## src/rtl/bcd20_run_ctrl.sv

```systemverilog
// bcd20_run_ctrl: sequencing controller for the 0..20 BCD counter.
// Issues CLR/LOAD/DATA/ENP/ENT, prescales the count rate and stops on a
// programmable terminal value with a one-cycle DONE pulse.
// Build option: define BCD20_AUTO_RELOAD_EN to restart from zero on reaching
// the target (periodic mode) instead of stopping in HOLD.
`timescale 1ns/1ps

module bcd20_run_ctrl #(
  parameter int unsigned PRESCALE = 4,
  parameter int unsigned PS_W     = 8
) (
  input  logic       CLK,
  input  logic       CLR_N,
  input  logic       START,
  input  logic       STOP,
  input  logic       PRESET,
  input  logic [3:0] PRESET_VAL,
  input  logic [4:0] TARGET,
  input  logic [7:0] CNT_Q,
  output logic       CNT_LOAD,
  output logic       CNT_CLR,
  output logic [3:0] CNT_DATA,
  output logic       CNT_ENP,
  output logic       CNT_ENT,
  output logic       BUSY,
  output logic       DONE,
  output logic [2:0] STATE
);

  localparam int unsigned CNT_W   = 8;
  localparam int unsigned TGT_W   = 5;
  localparam int unsigned DATA_W  = 4;
  localparam logic [TGT_W-1:0] TGT_MAX = TGT_W'(20);
  localparam logic [PS_W-1:0]  PS_LAST = PS_W'(PRESCALE - 1);

  typedef enum logic [2:0] {
    S_INIT  = 3'd0,
    S_IDLE  = 3'd1,
    S_RUN   = 3'd2,
    S_PAUSE = 3'd3,
    S_HOLD  = 3'd4,
    S_LOAD  = 3'd5,
    S_CLEAR = 3'd6
  } state_e;

`ifdef BCD20_AUTO_RELOAD_EN
  localparam state_e S_AT_TARGET = S_CLEAR;
`else
  localparam state_e S_AT_TARGET = S_HOLD;
`endif

  state_e              state_q, state_d;
  logic [PS_W-1:0]     ps_q, ps_d;
  logic [DATA_W-1:0]   data_q, data_d;
  logic                done_q, done_d;
  logic                clr_q, clr_d;
  logic                load_q, load_d;
  logic                busy_q, busy_d;

  logic [TGT_W-1:0]    tgt_eff;
  logic                at_target;
  logic                tick;
  logic                start_cmd;

  // Clamp the terminal value and flag the prescaler wrap point.
  always_comb begin
    tgt_eff   = (TARGET > TGT_MAX) ? TGT_MAX : TARGET;
    at_target = (CNT_Q == CNT_W'(tgt_eff));
    tick      = (ps_q == PS_LAST);
    start_cmd = START & ~STOP;
  end

  // Count enables track the live counter value, so they stay combinational.
  assign CNT_ENP = (state_q == S_RUN) & tick & ~at_target;
  assign CNT_ENT = CNT_ENP;

  // Next-state, prescaler and registered-output decode.
  always_comb begin
    state_d = state_q;
    ps_d    = ps_q;
    data_d  = data_q;
    done_d  = 1'b0;

    if ((state_q != S_INIT) && PRESET) begin
      state_d = S_LOAD;
      data_d  = PRESET_VAL;
    end else begin
      unique case (state_q)
        S_INIT:  state_d = S_IDLE;
        S_IDLE:  if (start_cmd) state_d = S_RUN;
        S_RUN: begin
          if (STOP) begin
            state_d = S_PAUSE;
          end else if (at_target) begin
            state_d = S_AT_TARGET;
            done_d  = 1'b1;
          end
        end
        S_PAUSE: if (start_cmd) state_d = S_RUN;
        S_HOLD:  if (start_cmd) state_d = S_CLEAR;
        S_LOAD:  state_d = S_IDLE;
        S_CLEAR: state_d = S_RUN;
        default: state_d = S_INIT;
      endcase
    end

    // Prescaler runs only in RUN and restarts on every entry into RUN.
    if (state_q == S_RUN) begin
      ps_d = tick ? '0 : ps_q + 1'b1;
    end
    if ((state_d == S_RUN) && (state_q != S_RUN)) begin
      ps_d = '0;
    end

    clr_d  = (state_d == S_INIT) || (state_d == S_CLEAR);
    load_d = (state_d == S_LOAD);
`ifdef BCD20_AUTO_RELOAD_EN
    busy_d = (state_d == S_RUN) || (state_d == S_PAUSE) || (state_d == S_CLEAR);
`else
    busy_d = (state_d == S_RUN) || (state_d == S_PAUSE);
`endif
  end

  // State and output registers; reset clears the counter via CNT_CLR.
  always_ff @(posedge CLK or negedge CLR_N) begin
    if (!CLR_N) begin
      state_q <= S_INIT;
      ps_q    <= '0;
      data_q  <= '0;
      done_q  <= 1'b0;
      clr_q   <= 1'b1;
      load_q  <= 1'b0;
      busy_q  <= 1'b0;
    end else begin
      state_q <= state_d;
      ps_q    <= ps_d;
      data_q  <= data_d;
      done_q  <= done_d;
      clr_q   <= clr_d;
      load_q  <= load_d;
      busy_q  <= busy_d;
    end
  end

  assign CNT_CLR  = clr_q;
  assign CNT_LOAD = load_q;
  assign CNT_DATA = data_q;
  assign BUSY     = busy_q;
  assign DONE     = done_q;
  assign STATE    = state_q;

endmodule

```

## config.mk

```make
export PLATFORM = ihp-sg13g2
export DESIGN_NAME = bcd20_run_ctrl
export DESIGN_NICKNAME = d
export VERILOG_FILES = /design/src/rtl/bcd20_run_ctrl.sv
export SDC_FILE = /design/constraint.sdc
export NUM_CORES = 1
export LEC_CHECK = 0
export BUFFER_PORTS_ARGS = -buffer_cell sg13g2_buf_4
export CAP_MARGIN = 10
export CORE_UTILIZATION = 47
export DETAILED_ROUTE_END_ITERATION = 16
export MAX_ROUTING_LAYER = Metal4
export PLACE_DENSITY = 0.81
export SLEW_MARGIN = 20
export SYNTH_ARGS = -nofsm -noshare
export SYNTH_HDL_FRONTEND = slang
export SYNTH_SLANG_ARGS = --single-unit
export TNS_END_PERCENT = 50
```

## constraint.sdc

```tcl
create_clock -name CLK -period 0.9 [get_ports CLK]
set_input_delay 0.18 -clock CLK [delete_from_list [all_inputs] [get_ports CLK]]
set_output_delay 0.18 -clock CLK [all_outputs]
set_load 0.01 [all_outputs]
```

Word-level counts from Yosys, hierarchy flattened
Cells that the tools add are included.
Widths: inputs -> output; s select.
- bits of input ports: 22
- flip-flop bits (word level): 19
- logic and storage cells: 51
- output and inout bits: 13
- $lt $le $gt $ge: 1
- $add $sub $neg: 1
- reductions and logical operators: 10
- equal/unequal tests: 13
- bitwise logic cells: 5
- mux-type cells: 14
- operator list (kind ; count):
    $mux 8 ; 3
    $eq 3x3->1 const B ; 5
    $mux 3 ; 5
    $pmux 3 s5 ; 1
    $eq 3x2->1 const B ; 4
    $add 8x1->8 const B ; 1
    $eq 8x2->1 const B ; 1
    $eq 8x5->1 ; 1
    $logic_not 3->1 ; 2
    $gt 5x5->1 const B ; 1
    $mux 5 ; 1
    $mux 1 ; 4
    $reduce_or 2->1 ; 2
    $and 1x1->1 ; 3
    $eq 3x1->1 const B ; 1
    $ne 3x2->1 const B ; 1
    $reduce_bool 3->1 ; 1
    $logic_and 1x1->1 ; 2
    $logic_or 1x1->1 ; 2
    $not 1->1 ; 2
    $reduce_bool 2->1 ; 1

Logic depth before layout (Yosys ltp)
Gate-level depths: netlist of run 1.
- depth after elaboration: 10
- depth in mapped cells: 6
- gate-level depth less buffers: 5

Worst setup path before layout of run 1
Ideal clock, no wire load.
- kind: reg-to-output
- start: reg state_q[0] (netlist: STATE[0])
- end: out CNT_ENT
- slack: -0.275 ns
- stages on the path, launching flop included: 7
- data required time: 0.720 ns
- arrival time: 0.995 ns
- buffers on the path: 2
- path through: dfrbpq_1 > buf_8 > nand2b_2 > nor2_1 > nand2b_1 > nor4_1 > buf_1
- cells in the longest elaborated chain, start to end: 3
- RTL lines (element ; RTL line ; source):
    start: declaration ; 52 ; state_e state_q, state_d;
    start signal: assignment ; 135 ; state_q <= state_d;
    $eq 3x2->1 ; 74 ; assign CNT_ENP = (state_q == S_RUN) & tick & ~at_target;
    $and 1x1->1 (2 in a row) ; 74 ;
    end: declaration ; 24 ; output logic CNT_ENT,
Every way passes these cells.

Worst setup path in the final report of run 1
- start: in TARGET[3]
- end: out CNT_ENP
- cells in the longest elaborated chain, start to end: 5
- RTL lines (element ; RTL line ; source):
    start: declaration ; 18 ; input logic [4:0] TARGET,
    $gt 5x5->1 ; 67 ; tgt_eff = (TARGET > TGT_MAX) ? TGT_MAX : TARGET;
    $mux 5 (*) ; 67 ;
    $eq 8x5->1 (*) ; 68 ; at_target = (CNT_Q == CNT_W'(tgt_eff));
    $not 1->1 (*) ; 74 ;
    $and 1x1->1 (*) ; 74 ;
    end: declaration ; 23 ; output logic CNT_ENP,
Mark *: on every way between the ends. The rest lies on a longest branch, timed or not.

==> summary.txt, run 1 <==
Synthesis
  • Post-Syn Nets: 144
  • Synth Cell Area: 0.00199 sq mm
  • Sequential area share after synthesis: 46.7%
  • Main synth FF type: dfrbpq_1
  • Syn Area/Cell: 16.3 sq um
  • Cells after synthesis: 122
  • Synth Warn #: 1
  • Seq cells post-synth: 19
  • Yosys cell types: 27

Routing
  • Final ANT Viol Nets: 0
  • Drt wl/cell: 21.5 um
  • DRT iter0 DRCs: 121
  • Detailed-route DRC error count: 0
  • DRT Metal2 WL: 2.35 mm
  • Drt first pass iters: 4
  • Routed Metal4 length: 175 um
  • WL Metal3: 1.80 mm
  • DR vias: 1,142
  • Via density: 5.68
  • Final wirelength: 4.32 mm

Clock network
  • Hold-fix buffers, CTS: 0
  • Clock latency on the worst-skew pair: 0.19 ns
  • Worst-path clk slew: 0.06 ns
  • CTS buffer count: 5
  • CTS tree: done
  • Clk buf depth: 2
  • Root Buffer: buf_2
  • Sink Count: 19
  • H-tree Lvls: 2

Floorplanning
  • Die area: 0.0100 sq mm
  • Initial Util: 50.8%
  • Chip height: 100 um
  • Core area: 0.00392 sq mm
  • Tap Count: 0
  • Die Span X: 100 um
  • # IOs: 35
  • Rows: 16

Cells and area
  • Diode count: 0
  • Multi-input combinational cell area: 960 sq um
  • Final net count: 222
  • Non-Filler Instances: 201
  • Fill cells: 170
  • Layout cell share with drive strength beyond 1: 32.8%
  • Final Core Density: 74.8%
  • P&R area growth vs syn: 47.2%
  • Storage element area: 936 sq um
  • Fin area: 0.00293 sq mm

Timing
  • Tmin final: 1.18 ns
  • RSZ-0062 raised after global routing: true
  • Slew @ Worst Pin: 0.218 ns
  • Setup TNS: -1.48 ns
  • Pins over their fanout limit: 0
  • Slew Viols, Final: 0
  • Worst setup margin: -0.281 ns
  • Hold Slack: 0.175 ns
  • Relative slew slack: 91.3%
  • FMAX: 847 MHz
  • Final Hold Vio Count: 0
  • Part of the cycle the worst path needs: 131%
  • Clock skew: 0.00780 ns
  • Final setup viols: 15

Place
  • Final Wtd Congestion: 0.686
  • Inst Count DP: 189
  • Pre-CTS WS: -0.251 ns
  • Number of port buffers: 34
  • HPWL after DPL: 3.40 mm
  • Dpl cell area: 0.00271 sq mm

Flow run
  • Max-cap violations: 0

Critical path
  • CP Class: in -> out
  • Cells along the critical path: buf_16, o21ai_1, a21o_1, a22oi_1, and2_1, nor4_2, buf_4
  • Startpoint types: input pin
  • R2R depth: 7
  • Worst Path Arrival: 1.00 ns
  • Crit path required time: 0.72 ns
  • CP Depth: 7
  • Crit path launch: TARGET[3]
  • Worst reg2reg path endpoint: ps_q[6]
  • Slowest Stage Delay on Critical Path: 0.16 ns
  • Crit path buffers/inverters: 2
  • Largest delay contributor family on the critical path: compound AO/OA/AOI/OAI gates
  • Critical path capture point type: output pin
  • Reg-to-reg slack, setup: -0.19 ns
  • Crit path max fanout: 3
  • Reg2reg start: STATE[0]
  • CP max stage cell: nor4_2
  • Crit path to: CNT_ENP

GRT
  • Global-route wire length before repair: 6.98 mm
  • Initial antenna violation count: 0
  • GRT Overall Usage: 9.02%
  • Grt total ovfl: 0
  • Vias in the first global route: 1,132
  • Largest net degree at the start of global routing: 9

Power
  • LEAKAGE: 87.2 nW
  • VDD IR max: 0.00751 V
  • Power consumption: 1.86 mW
  • Power Density: 633 mW/mm^2

Run status
  • Failing checks: negative setup slack
  • Status: complete, but fails checks

Hold path
  • Min-Delay Path Class: in -> async
## cell usage in the layout, fill, tap and decap left out
master / netlist / final
xnor2_1: 1 / 1
buf_8: 3 / 3
nor2b_1: 4 / 4
buf_1: 2 / 33
and3_1: 2 / 1
nor2_2: 0 / 2
nor4_1: 3 / 2
or3_1: 1 / 1
nand3_1: 7 / 7
nor2_1: 8 / 6
nor3_1: 7 / 6
and3_2: 0 / 1
a21oi_1: 5 / 5
nor3_2: 0 / 1
nand2b_1: 7 / 7
dfrbpq_2: 0 / 3
a21o_1: 4 / 4
and2_2: 1 / 1
nor4_2: 1 / 2
and2_1: 5 / 5
buf_4: 0 / 35
dfrbpq_1: 19 / 16
nand2_1: 7 / 5
nand3b_1: 2 / 2
mux2_1: 6 / 6
or2_1: 2 / 2
nand2_2: 0 / 2
buf_2: 0 / 11
inv_4: 0 / 1
o21ai_1: 8 / 8
buf_16: 0 / 1
a221oi_1: 2 / 2
nand2b_2: 1 / 1
a22oi_1: 4 / 4
inv_8: 0 / 1
inv_1: 9 / 8
mux2_2: 1 / 1
## kinds of logic (layout without fill, tap and decap cells)
kind of cell	count (synthesis)	in the layout	synth area share [%]
buf+inv	14	93	6.74
simple gates	58	58	27.2
compound gates	23	23	12.1
mux	7	7	6.47
flops	19	19	46.7
xor+xnor	1	1	0.729
## synth_stat cells, types with 2 or more instances
master / n / area [sq um]
buf_8: 3 / 70.8
nand2b_1: 7 / 63.5
dfrbpq_1: 19 / 931
o21ai_1: 8 / 72.6
a21o_1: 4 / 50.8
a221oi_1: 2 / 29.0
and3_1: 2 / 25.4
nor4_1: 3 / 32.7
nor3_1: 7 / 63.5
mux2_1: 6 / 109
or2_1: 2 / 18.1
and2_1: 5 / 45.4
a22oi_1: 4 / 43.4
nand3b_1: 2 / 25.4
nand2_1: 7 / 50.8
buf_1: 2 / 14.5
nor2_1: 8 / 58.1
nor2b_1: 4 / 36.3
nand3_1: 7 / 63.5
inv_1: 9 / 49.0
a21oi_1: 5 / 45.4
## worst register-to-register path, delay by kind of cell (launching register included)
kind                   cells  stage delay, ns
muxes                      1            0.13
DFF                        1            0.21
and+or+nand+nor            4            0.46
buffers and inverters      2            0.17
## worst min path at each step
stage	start	endpoint	cells after the start
floorplan	CLR_N	BUSY	0
global placement	CNT_DATA[2]	CNT_DATA[2]	1
detailed placement	CNT_DATA[0]	CNT_DATA[0]	1
CTS	PRESET_VAL[3]	CNT_DATA[3]	2
global route	PRESET_VAL[3]	CNT_DATA[3]	2
finish	CLR_N	STATE[0]	1
## state kept, by name (all words and copies together) (netlist names)
name / count
STATE: 3
BUSY: 1
CNT_CLR: 1
CNT_LOAD: 1
ps_q: 8
CNT_DATA: 4
DONE: 1
## final cells by class
type | count | share of cell area, %
Clock inverter | 1 | 0.186
Timing Repair Buffer | 76 | 30.8
Inverter | 9 | 2.29
Clock buffer | 7 | 2.04
Sequential cell | 19 | 31.9
Multi-Input combinational cell | 89 | 32.7
## power breakdown
part	switching (mW)	internal, mW
logic	0.133	0.187
registers	0.0230	1.19
clock network	0.185	0.139
## what timing repair did
action,CTS,global route
setup buffers,2,2
pin swaps,11,4
gates resized for setup,13,12
setup endpoints to repair,20,19
hold endpoints to repair,0,0
## metal layers
| metal | part of all wire [%] | up-vias | global-route usage (%) |
|---|---|---|---|
| Metal5 | 0 | - | - |
| Metal4 | 4.1 | 0 | 0 |
| Metal3 | 42 | 38 | 9.31 |
| Metal2 | 54 | 512 | 17.7 |
| Metal1 | - | 592 | - |
Note: power is estimated with default switching activity, not from simulation.
==> run 2: changes to the inputs <==
--- a/config.mk
+++ b/config.mk
@@ -15,4 +15,3 @@
 export SYNTH_ARGS = -nofsm -noshare
 export SYNTH_HDL_FRONTEND = slang
 export SYNTH_SLANG_ARGS = --single-unit
-export TNS_END_PERCENT = 50
==> run 2 against run 1 <==
Net effect:
- the flow still finishes with violations (negative setup slack)
- utilization rose by 1.2 points
- via count decreased by 2.2%
- critical path depth stayed put
- cell area is 1.5% higher
- critical path type unchanged
- critical endpoint unchanged
==> summary.txt, run 2 (same netlist as run 1, synthesis figures left out) <==
Run status
  • Status: complete, but fails checks
  • Failing checks: negative setup slack

Critical path
  • Slowest Stage Delay on Critical Path: 0.18 ns (+0.02 ns)
  • Cells along the critical path: buf_16, o21ai_1, a21o_1, a22oi_1, and2_1, nor4_2, buf_4
  • CP max stage cell: nor4_2
  • Critical path capture point type: output pin
  • CP Class: in -> out
  • Startpoint types: input pin
  • Largest delay contributor family on the critical path: compound AO/OA/AOI/OAI gates
  • Crit path buffers/inverters: 2 (unchanged)
  • Worst Path Arrival: 1.00 ns (about the same)
  • Crit path max fanout: 3 (unchanged)
  • Crit path required time: 0.72 ns (about the same)

Floorplanning
  • Rows: 16 (unchanged)
  • Chip height: 100 um (unchanged)
  • Initial Util: 50.8% (unchanged)
  • Tap Count: 0 (unchanged)
  • Die area: 0.0100 sq mm (unchanged)
  • Die Span X: 100 um (unchanged)
  • # IOs: 35 (unchanged)
  • Core area: 0.00392 sq mm (unchanged)

Timing
  • Hold Slack: 0.184 ns (+0.00867 ns)
  • Worst setup margin: -0.285 ns (-0.00400 ns)
  • Pins over their fanout limit: 0 (unchanged)
  • Tmin final: 1.18 ns (+0.00399 ns)
  • Final Hold Vio Count: 0 (unchanged)
  • Relative slew slack: 91.3% (about the same)
  • Clock skew: 0.00960 ns (+0.00180 ns)
  • Final setup viols: 13 (-2)
  • Part of the cycle the worst path needs: 132% (+0.44 points)
  • Slew @ Worst Pin: 0.217 ns (-0.000353 ns)
  • Slew Viols, Final: 0 (unchanged)
  • RSZ-0062 raised after global routing: true
  • FMAX: 844 MHz (-0.34%)

Clock network
  • Clock latency on the worst-skew pair: 0.19 ns (about the same)
  • CTS tree: done
  • Sink Count: 19 (unchanged)
  • Clk buf depth: 2 (unchanged)
  • Worst-path clk slew: 0.06 ns (about the same)
  • CTS buffer count: 5 (unchanged)
  • H-tree Lvls: 2 (unchanged)
  • Root Buffer: buf_2
  • Hold-fix buffers, CTS: 0 (unchanged)

Place
  • Final Wtd Congestion: 0.690 (+0.54%)
  • HPWL after DPL: 3.30 mm (-3.0%)
  • Dpl cell area: 0.00271 sq mm (unchanged)
  • Inst Count DP: 188 (-0.53%)
  • Number of port buffers: 34 (unchanged)

Cells and area
  • Fin area: 0.00298 sq mm (+1.5%)
  • Commonest non-fill, non-tap cell in the layout: buf_4
  • Layout cell share with drive strength beyond 1: 36.0% (+3.2 points)
  • Max FFs per register: 8 (unchanged)
  • Diode count: 0 (unchanged)
  • Final net count: 221 (-0.45%)
  • Top reg by flops: ps_q
  • Most frequent cells in the layout: buf_4 (32), buf_1 (30), dfrbpq_1 (16)
  • P&R area growth vs syn: 49.5%
  • Non-Filler Instances: 200 (-0.50%)

GRT
  • GRT Overall Usage: 8.44% (-0.58 points)
  • Vias in the first global route: 1,104 (-2.5%)
  • Global-route wire length before repair: 6.63 mm (-5.1%)
  • Most used routing layer: Metal2
  • Routing usage on Metal3: 9.19% (-0.11 points)
  • Largest net degree at the start of global routing: 9 (unchanged)
  • GR Util Metal4: 0% (unchanged)
  • Grt total ovfl: 0 (unchanged)
  • Metal2 GRT Util: 15.9% (-1.8 points)
  • Initial antenna violation count: 0 (unchanged)

Power
  • VDD IR max: 0.00798 V (+6.3%)
  • Power Density: 625 mW/mm^2 (-1.2%)
  • LEAKAGE: 82.1 nW (-5.8%)

Routing
  • Drt first pass iters: 4 (unchanged)
  • DRT iter0 DRCs: 76 (-37%)
  • Final ANT Viol Nets: 0 (unchanged)
  • Final wirelength: 4.38 mm (+1.4%)
  • Detailed-route DRC error count: 0 (unchanged)
  • Drt wl/cell: 21.9 um (+1.9%)
  • Via density: 5.59 (-1.7%)
  • DR vias: 1,117 (-2.2%)

Hold path
  • Min-Delay Path Class: in -> async

Flow run
  • Max-cap violations: 0 (unchanged)
## run 2: what timing repair did
item	CTS	global route
setup buffers	3	3
hold endpoints to repair	0	0
pin swaps	13	12
gates resized for setup	13	15
setup endpoints to repair	19	19
## run 2: worst reg2reg max path, stage delays in order (launching register included)
cell,delay [ns]
dfrbpq_2,0.20
nand2b_2,0.13
buf_1,0.09
nor4_2,0.10
and2_2,0.15
nand3_1,0.10
mux2_1,0.15
## run 2: routing by layer
metal / wire (um) / vias to the layer above
Metal2: 2320 / 480
Metal5: 0 / -
Metal3: 1830 / 39
Metal1: - / 598
Metal4: 226 / 0
## run 2: worst paths after layout
check,from,to,slack (ns),cells past startpoint
hold / removal,CLR_N,STATE[2],0.18,1
setup reg to reg,STATE[0],ps_q[7],-0.14,6
setup / recovery,TARGET[2],CNT_ENP,-0.28,7
hold reg to reg,CNT_DATA[3],CNT_DATA[3],0.33,1
min in group CLK,PRESET_VAL[0],CNT_DATA[0],0.19,2
max in group asynchronous,CLR_N,CNT_DATA[1],0.43,2
## run 2: cell type report
type | count | area, sq um
Inverter | 9 | 59.9
Timing Repair Buffer | 75 | 920
Fill cell | 186 | 942
Multi-Input combinational cell | 89 | 996
Sequential cell | 19 | 936
Clock inverter | 1 | 5.44
Clock buffer | 7 | 59.9
## run 2: report_power, final
| group | total (mW) | internal, mW | switching, mW |
|---|---|---|---|
| Sequential | 1.21 | 1.19 | 0.0184 |
| Combinational | 0.336 | 0.195 | 0.141 |
| Clock | 0.319 | 0.139 | 0.180 |
| Total | 1.86 | 1.52 | 0.340 |
## run 2: per-stage QoR
stage | power (mW) | TNS, ns | worst slack (ns) | util (%)
floorplan | 1.36 | -0.462 | -0.192 | -
CTS | 1.83 | -0.878 | -0.277 | 72.7
global route | 1.93 | -2.13 | -0.388 | 76.0
detailed placement | 1.51 | -1.67 | -0.254 | 69.1
finish | 1.86 | -1.14 | -0.285 | 76.0
global placement | 1.50 | -1.33 | -0.198 | 69.1
==> run 3: changes to the inputs <==
--- a/config.mk
+++ b/config.mk
@@ -10,7 +10,7 @@
 export CORE_UTILIZATION = 47
 export DETAILED_ROUTE_END_ITERATION = 16
 export MAX_ROUTING_LAYER = Metal4
-export PLACE_DENSITY = 0.81
+export PLACE_DENSITY = 0.8
 export SLEW_MARGIN = 20
 export SYNTH_ARGS = -nofsm -noshare
 export SYNTH_HDL_FRONTEND = slang
==> run 3 against run 2 <==
Net effect:
- the flow still finishes with violations (negative setup slack)
- power rose by 2.4%
- cell area rose by 7.0%
- combinational power rose by 11%
- sequential power barely moved
- utilization rose by 5.3 points
- first-iteration DRC count rose by 3.9%
- clock skew rose by 0.0079 ns
- wire length rose by 12%
- clock-buffer cell count did not move
- clock power rose by 1%
- via count rose by 8.5%
==> summary.txt, run 3 (same netlist as run 1, synthesis figures left out) <==
Run status
  • Status: complete, but fails checks
  • Failing checks: negative setup slack

Floorplanning
  • Initial Util: 50.8% (unchanged)
  • Tap Count: 0 (unchanged)
  • Die Span X: 100 um (unchanged)
  • Chip height: 100 um (unchanged)
  • # IOs: 35 (unchanged)
  • Core area: 0.00392 sq mm (unchanged)
  • Rows: 16 (unchanged)
  • Die area: 0.0100 sq mm (unchanged)

Timing
  • Clock skew: 0.0175 ns (+0.00794 ns)
  • Final Hold Vio Count: 0 (unchanged)
  • Tmin final: 1.18 ns (-0.00744 ns)
  • Part of the cycle the worst path needs: 131% (-0.83 points)
  • Relative slew slack: 93.5% (+2.2 points)
  • Slew Viols, Final: 0 (unchanged)
  • Setup TNS: -2.25 ns (-1.11 ns)
  • Final setup viols: 19 (+6)
  • FMAX: 849 MHz (+0.63%)
  • Slew @ Worst Pin: 0.163 ns (-0.0540 ns)
  • Worst setup margin: -0.277 ns (+0.00744 ns)
  • Pins over their fanout limit: 0 (unchanged)
  • RSZ-0062 raised after global routing: true

Cells and area
  • Final Core Density: 81.3% (+5.3 points)
  • Top reg by flops: ps_q
  • Layout cell share with drive strength beyond 1: 36.0% (about the same)
  • Most frequent cells in the layout: buf_1 (43), buf_4 (32), dfrbpq_1 (16)
  • Commonest non-fill, non-tap cell in the layout: buf_1
  • Max FFs per register: 8 (unchanged)
  • Non-Filler Instances: 214 (+7.0%)
  • Final net count: 235 (+6.3%)
  • P&R area growth vs syn: 59.9%
  • Diode count: 0 (unchanged)

Routing
  • Drt wl/cell: 22.9 um (+4.7%)
  • Drt first pass iters: 4 (unchanged)
  • Final wirelength: 4.90 mm (+12%)
  • Final ANT Viol Nets: 0 (unchanged)
  • DRT iter0 DRCs: 79 (+3.9%)
  • Via density: 5.66 (+1.4%)
  • DR vias: 1,212 (+8.5%)
  • Detailed-route DRC error count: 0 (unchanged)

Place
  • Inst Count DP: 188 (unchanged)
  • Number of port buffers: 34 (unchanged)
  • HPWL after DPL: 3.48 mm (+5.4%)
  • Final Wtd Congestion: 0.670 (-2.9%)
  • Pre-CTS WS: -0.251 ns (+0.00292 ns)

Power
  • Switching Share: 19.0% (+0.73 points)
  • Power Density: 598 mW/mm^2 (-4.3%)
  • Power consumption: 1.91 mW (+2.4%)
  • Sequential cell fraction of total power: 63.4% (-1.4 points)
  • Pint: 1.54 mW (+1.4%)
  • LEAKAGE: 78.5 nW (-4.3%)
  • VDD IR max: 0.00294 V (-63%)
  • Clock power share: 17.0% (about the same)
  • Comb power frac: 19.6% (+1.6 points)
  • NetSw: 0.362 mW (+6.4%)

Clock network
  • CTS tree: done
  • Clk buf depth: 2 (unchanged)
  • Hold-fix buffers, CTS: 0 (unchanged)
  • CTS buffer count: 5 (unchanged)
  • Worst-path clk slew: 0.06 ns (about the same)
  • Sink Count: 19 (unchanged)
  • Clock latency on the worst-skew pair: 0.19 ns (about the same)
  • Root Buffer: buf_2
  • H-tree Lvls: 2 (unchanged)

Critical path
  • Reg2reg start: STATE[0]
  • Crit path required time: 0.72 ns (about the same)
  • Worst reg2reg path endpoint: ps_q[6]
  • Critical path capture point type: output pin
  • CP Class: in -> out
  • R2R depth: 8 (+2)
  • Reg-to-reg slack, setup: -0.25 ns (-0.11 ns)
  • Slowest Stage Delay on Critical Path: 0.16 ns (-0.02 ns)
  • CP max stage cell: a21o_1
  • Worst Path Arrival: 1.00 ns (about the same)
  • Crit path max fanout: 3 (unchanged)
  • Startpoint types: input pin
  • Cells along the critical path: buf_16, o21ai_1, a21o_1, a22oi_1, and2_1, nor4_2, buf_4

Flow run
  • Max-cap violations: 0 (unchanged)

GRT
  • Initial antenna violation count: 0 (unchanged)
  • Grt total ovfl: 0 (unchanged)
  • Largest net degree at the start of global routing: 9 (unchanged)
  • Global-route wire length before repair: 7.29 mm (+9.9%)
  • Vias in the first global route: 1,175 (+6.4%)
  • GRT Overall Usage: 9.29% (+0.85 points)

Hold path
  • WHS Endpoint: CNT_DATA[1]
  • HP Start: PRESET_VAL[1]
  • Min-Delay Path Class: in -> reg
  • Hold path cells: 2
-- run 3: cell types whose count changed in the layout (fill, tap and decap cells not counted), moves of 2 or more --
cell | before | now
buf_8 | 3 | 8
nor3_2 | 3 | 5
buf_1 | 30 | 43
nor3_1 | 4 | 2
buf_2 | 15 | 11
-- run 3: critical path, delay by kind of cell --
family          cells  cell delay, ns
buf+inv             2            0.21
compound gates      3            0.38
simple gates        2            0.23
-- run 3: layout make-up --
cell class / instances / area (sq um)
clock buffer: 7 / 59.9
clock inverter: 1 / 5.44
fill: 144 / 733
inverter: 9 / 67.1
multi-input combinational: 89 / 1020
sequential: 19 / 936
timing repair buffer: 89 / 1100
-- run 3: worst max path at each step --
| stage | depth (start not counted) | startpoint | end |
|---|---|---|---|
| floorplan | 6 | STATE[0] | CNT_ENT |
| global placement | 7 | TARGET[2] | CNT_ENP |
| detailed placement | 7 | TARGET[2] | CNT_ENP |
| CTS | 7 | TARGET[3] | CNT_ENP |
| global route | 5 | STATE[0] | CNT_ENP |
| finish | 7 | TARGET[2] | CNT_ENP |
-- run 3: repair_timing --
item	in CTS	in global routing
pin swaps	18	10
setup endpoints to repair	19	19
resized for setup	26	17
setup buffers	10	14
hold endpoints to repair	0	0
-- run 3: power by group through the flow --
stage          Clock (mW)  Sequential (mW)  Combinational, mW
2_1_floorplan           0             1.23              0.123
3_3_place_gp            0             1.22              0.276
3_5_place_dp            0             1.23              0.286
4_1_cts             0.334             1.21              0.324
5_1_grt             0.364             1.21              0.399
6_report            0.323             1.21              0.373
-- run 3: layer usage --
layer / GRT usage, % / wire, um
Metal5: - / 0
Metal4: 0.199 / 206
Metal3: 9.87 / 1990
Metal2: 17.6 / 2700
-- run 3: metrics by stage --
step	hold slack (ns)	cell area, sq um
2_1_floorplan	0.277	2030
3_3_place_gp	0.311	2710
3_5_place_dp	0.318	2710
4_1_cts	0.174	3020
5_1_grt	0.166	3190
6_report	0.187	3190
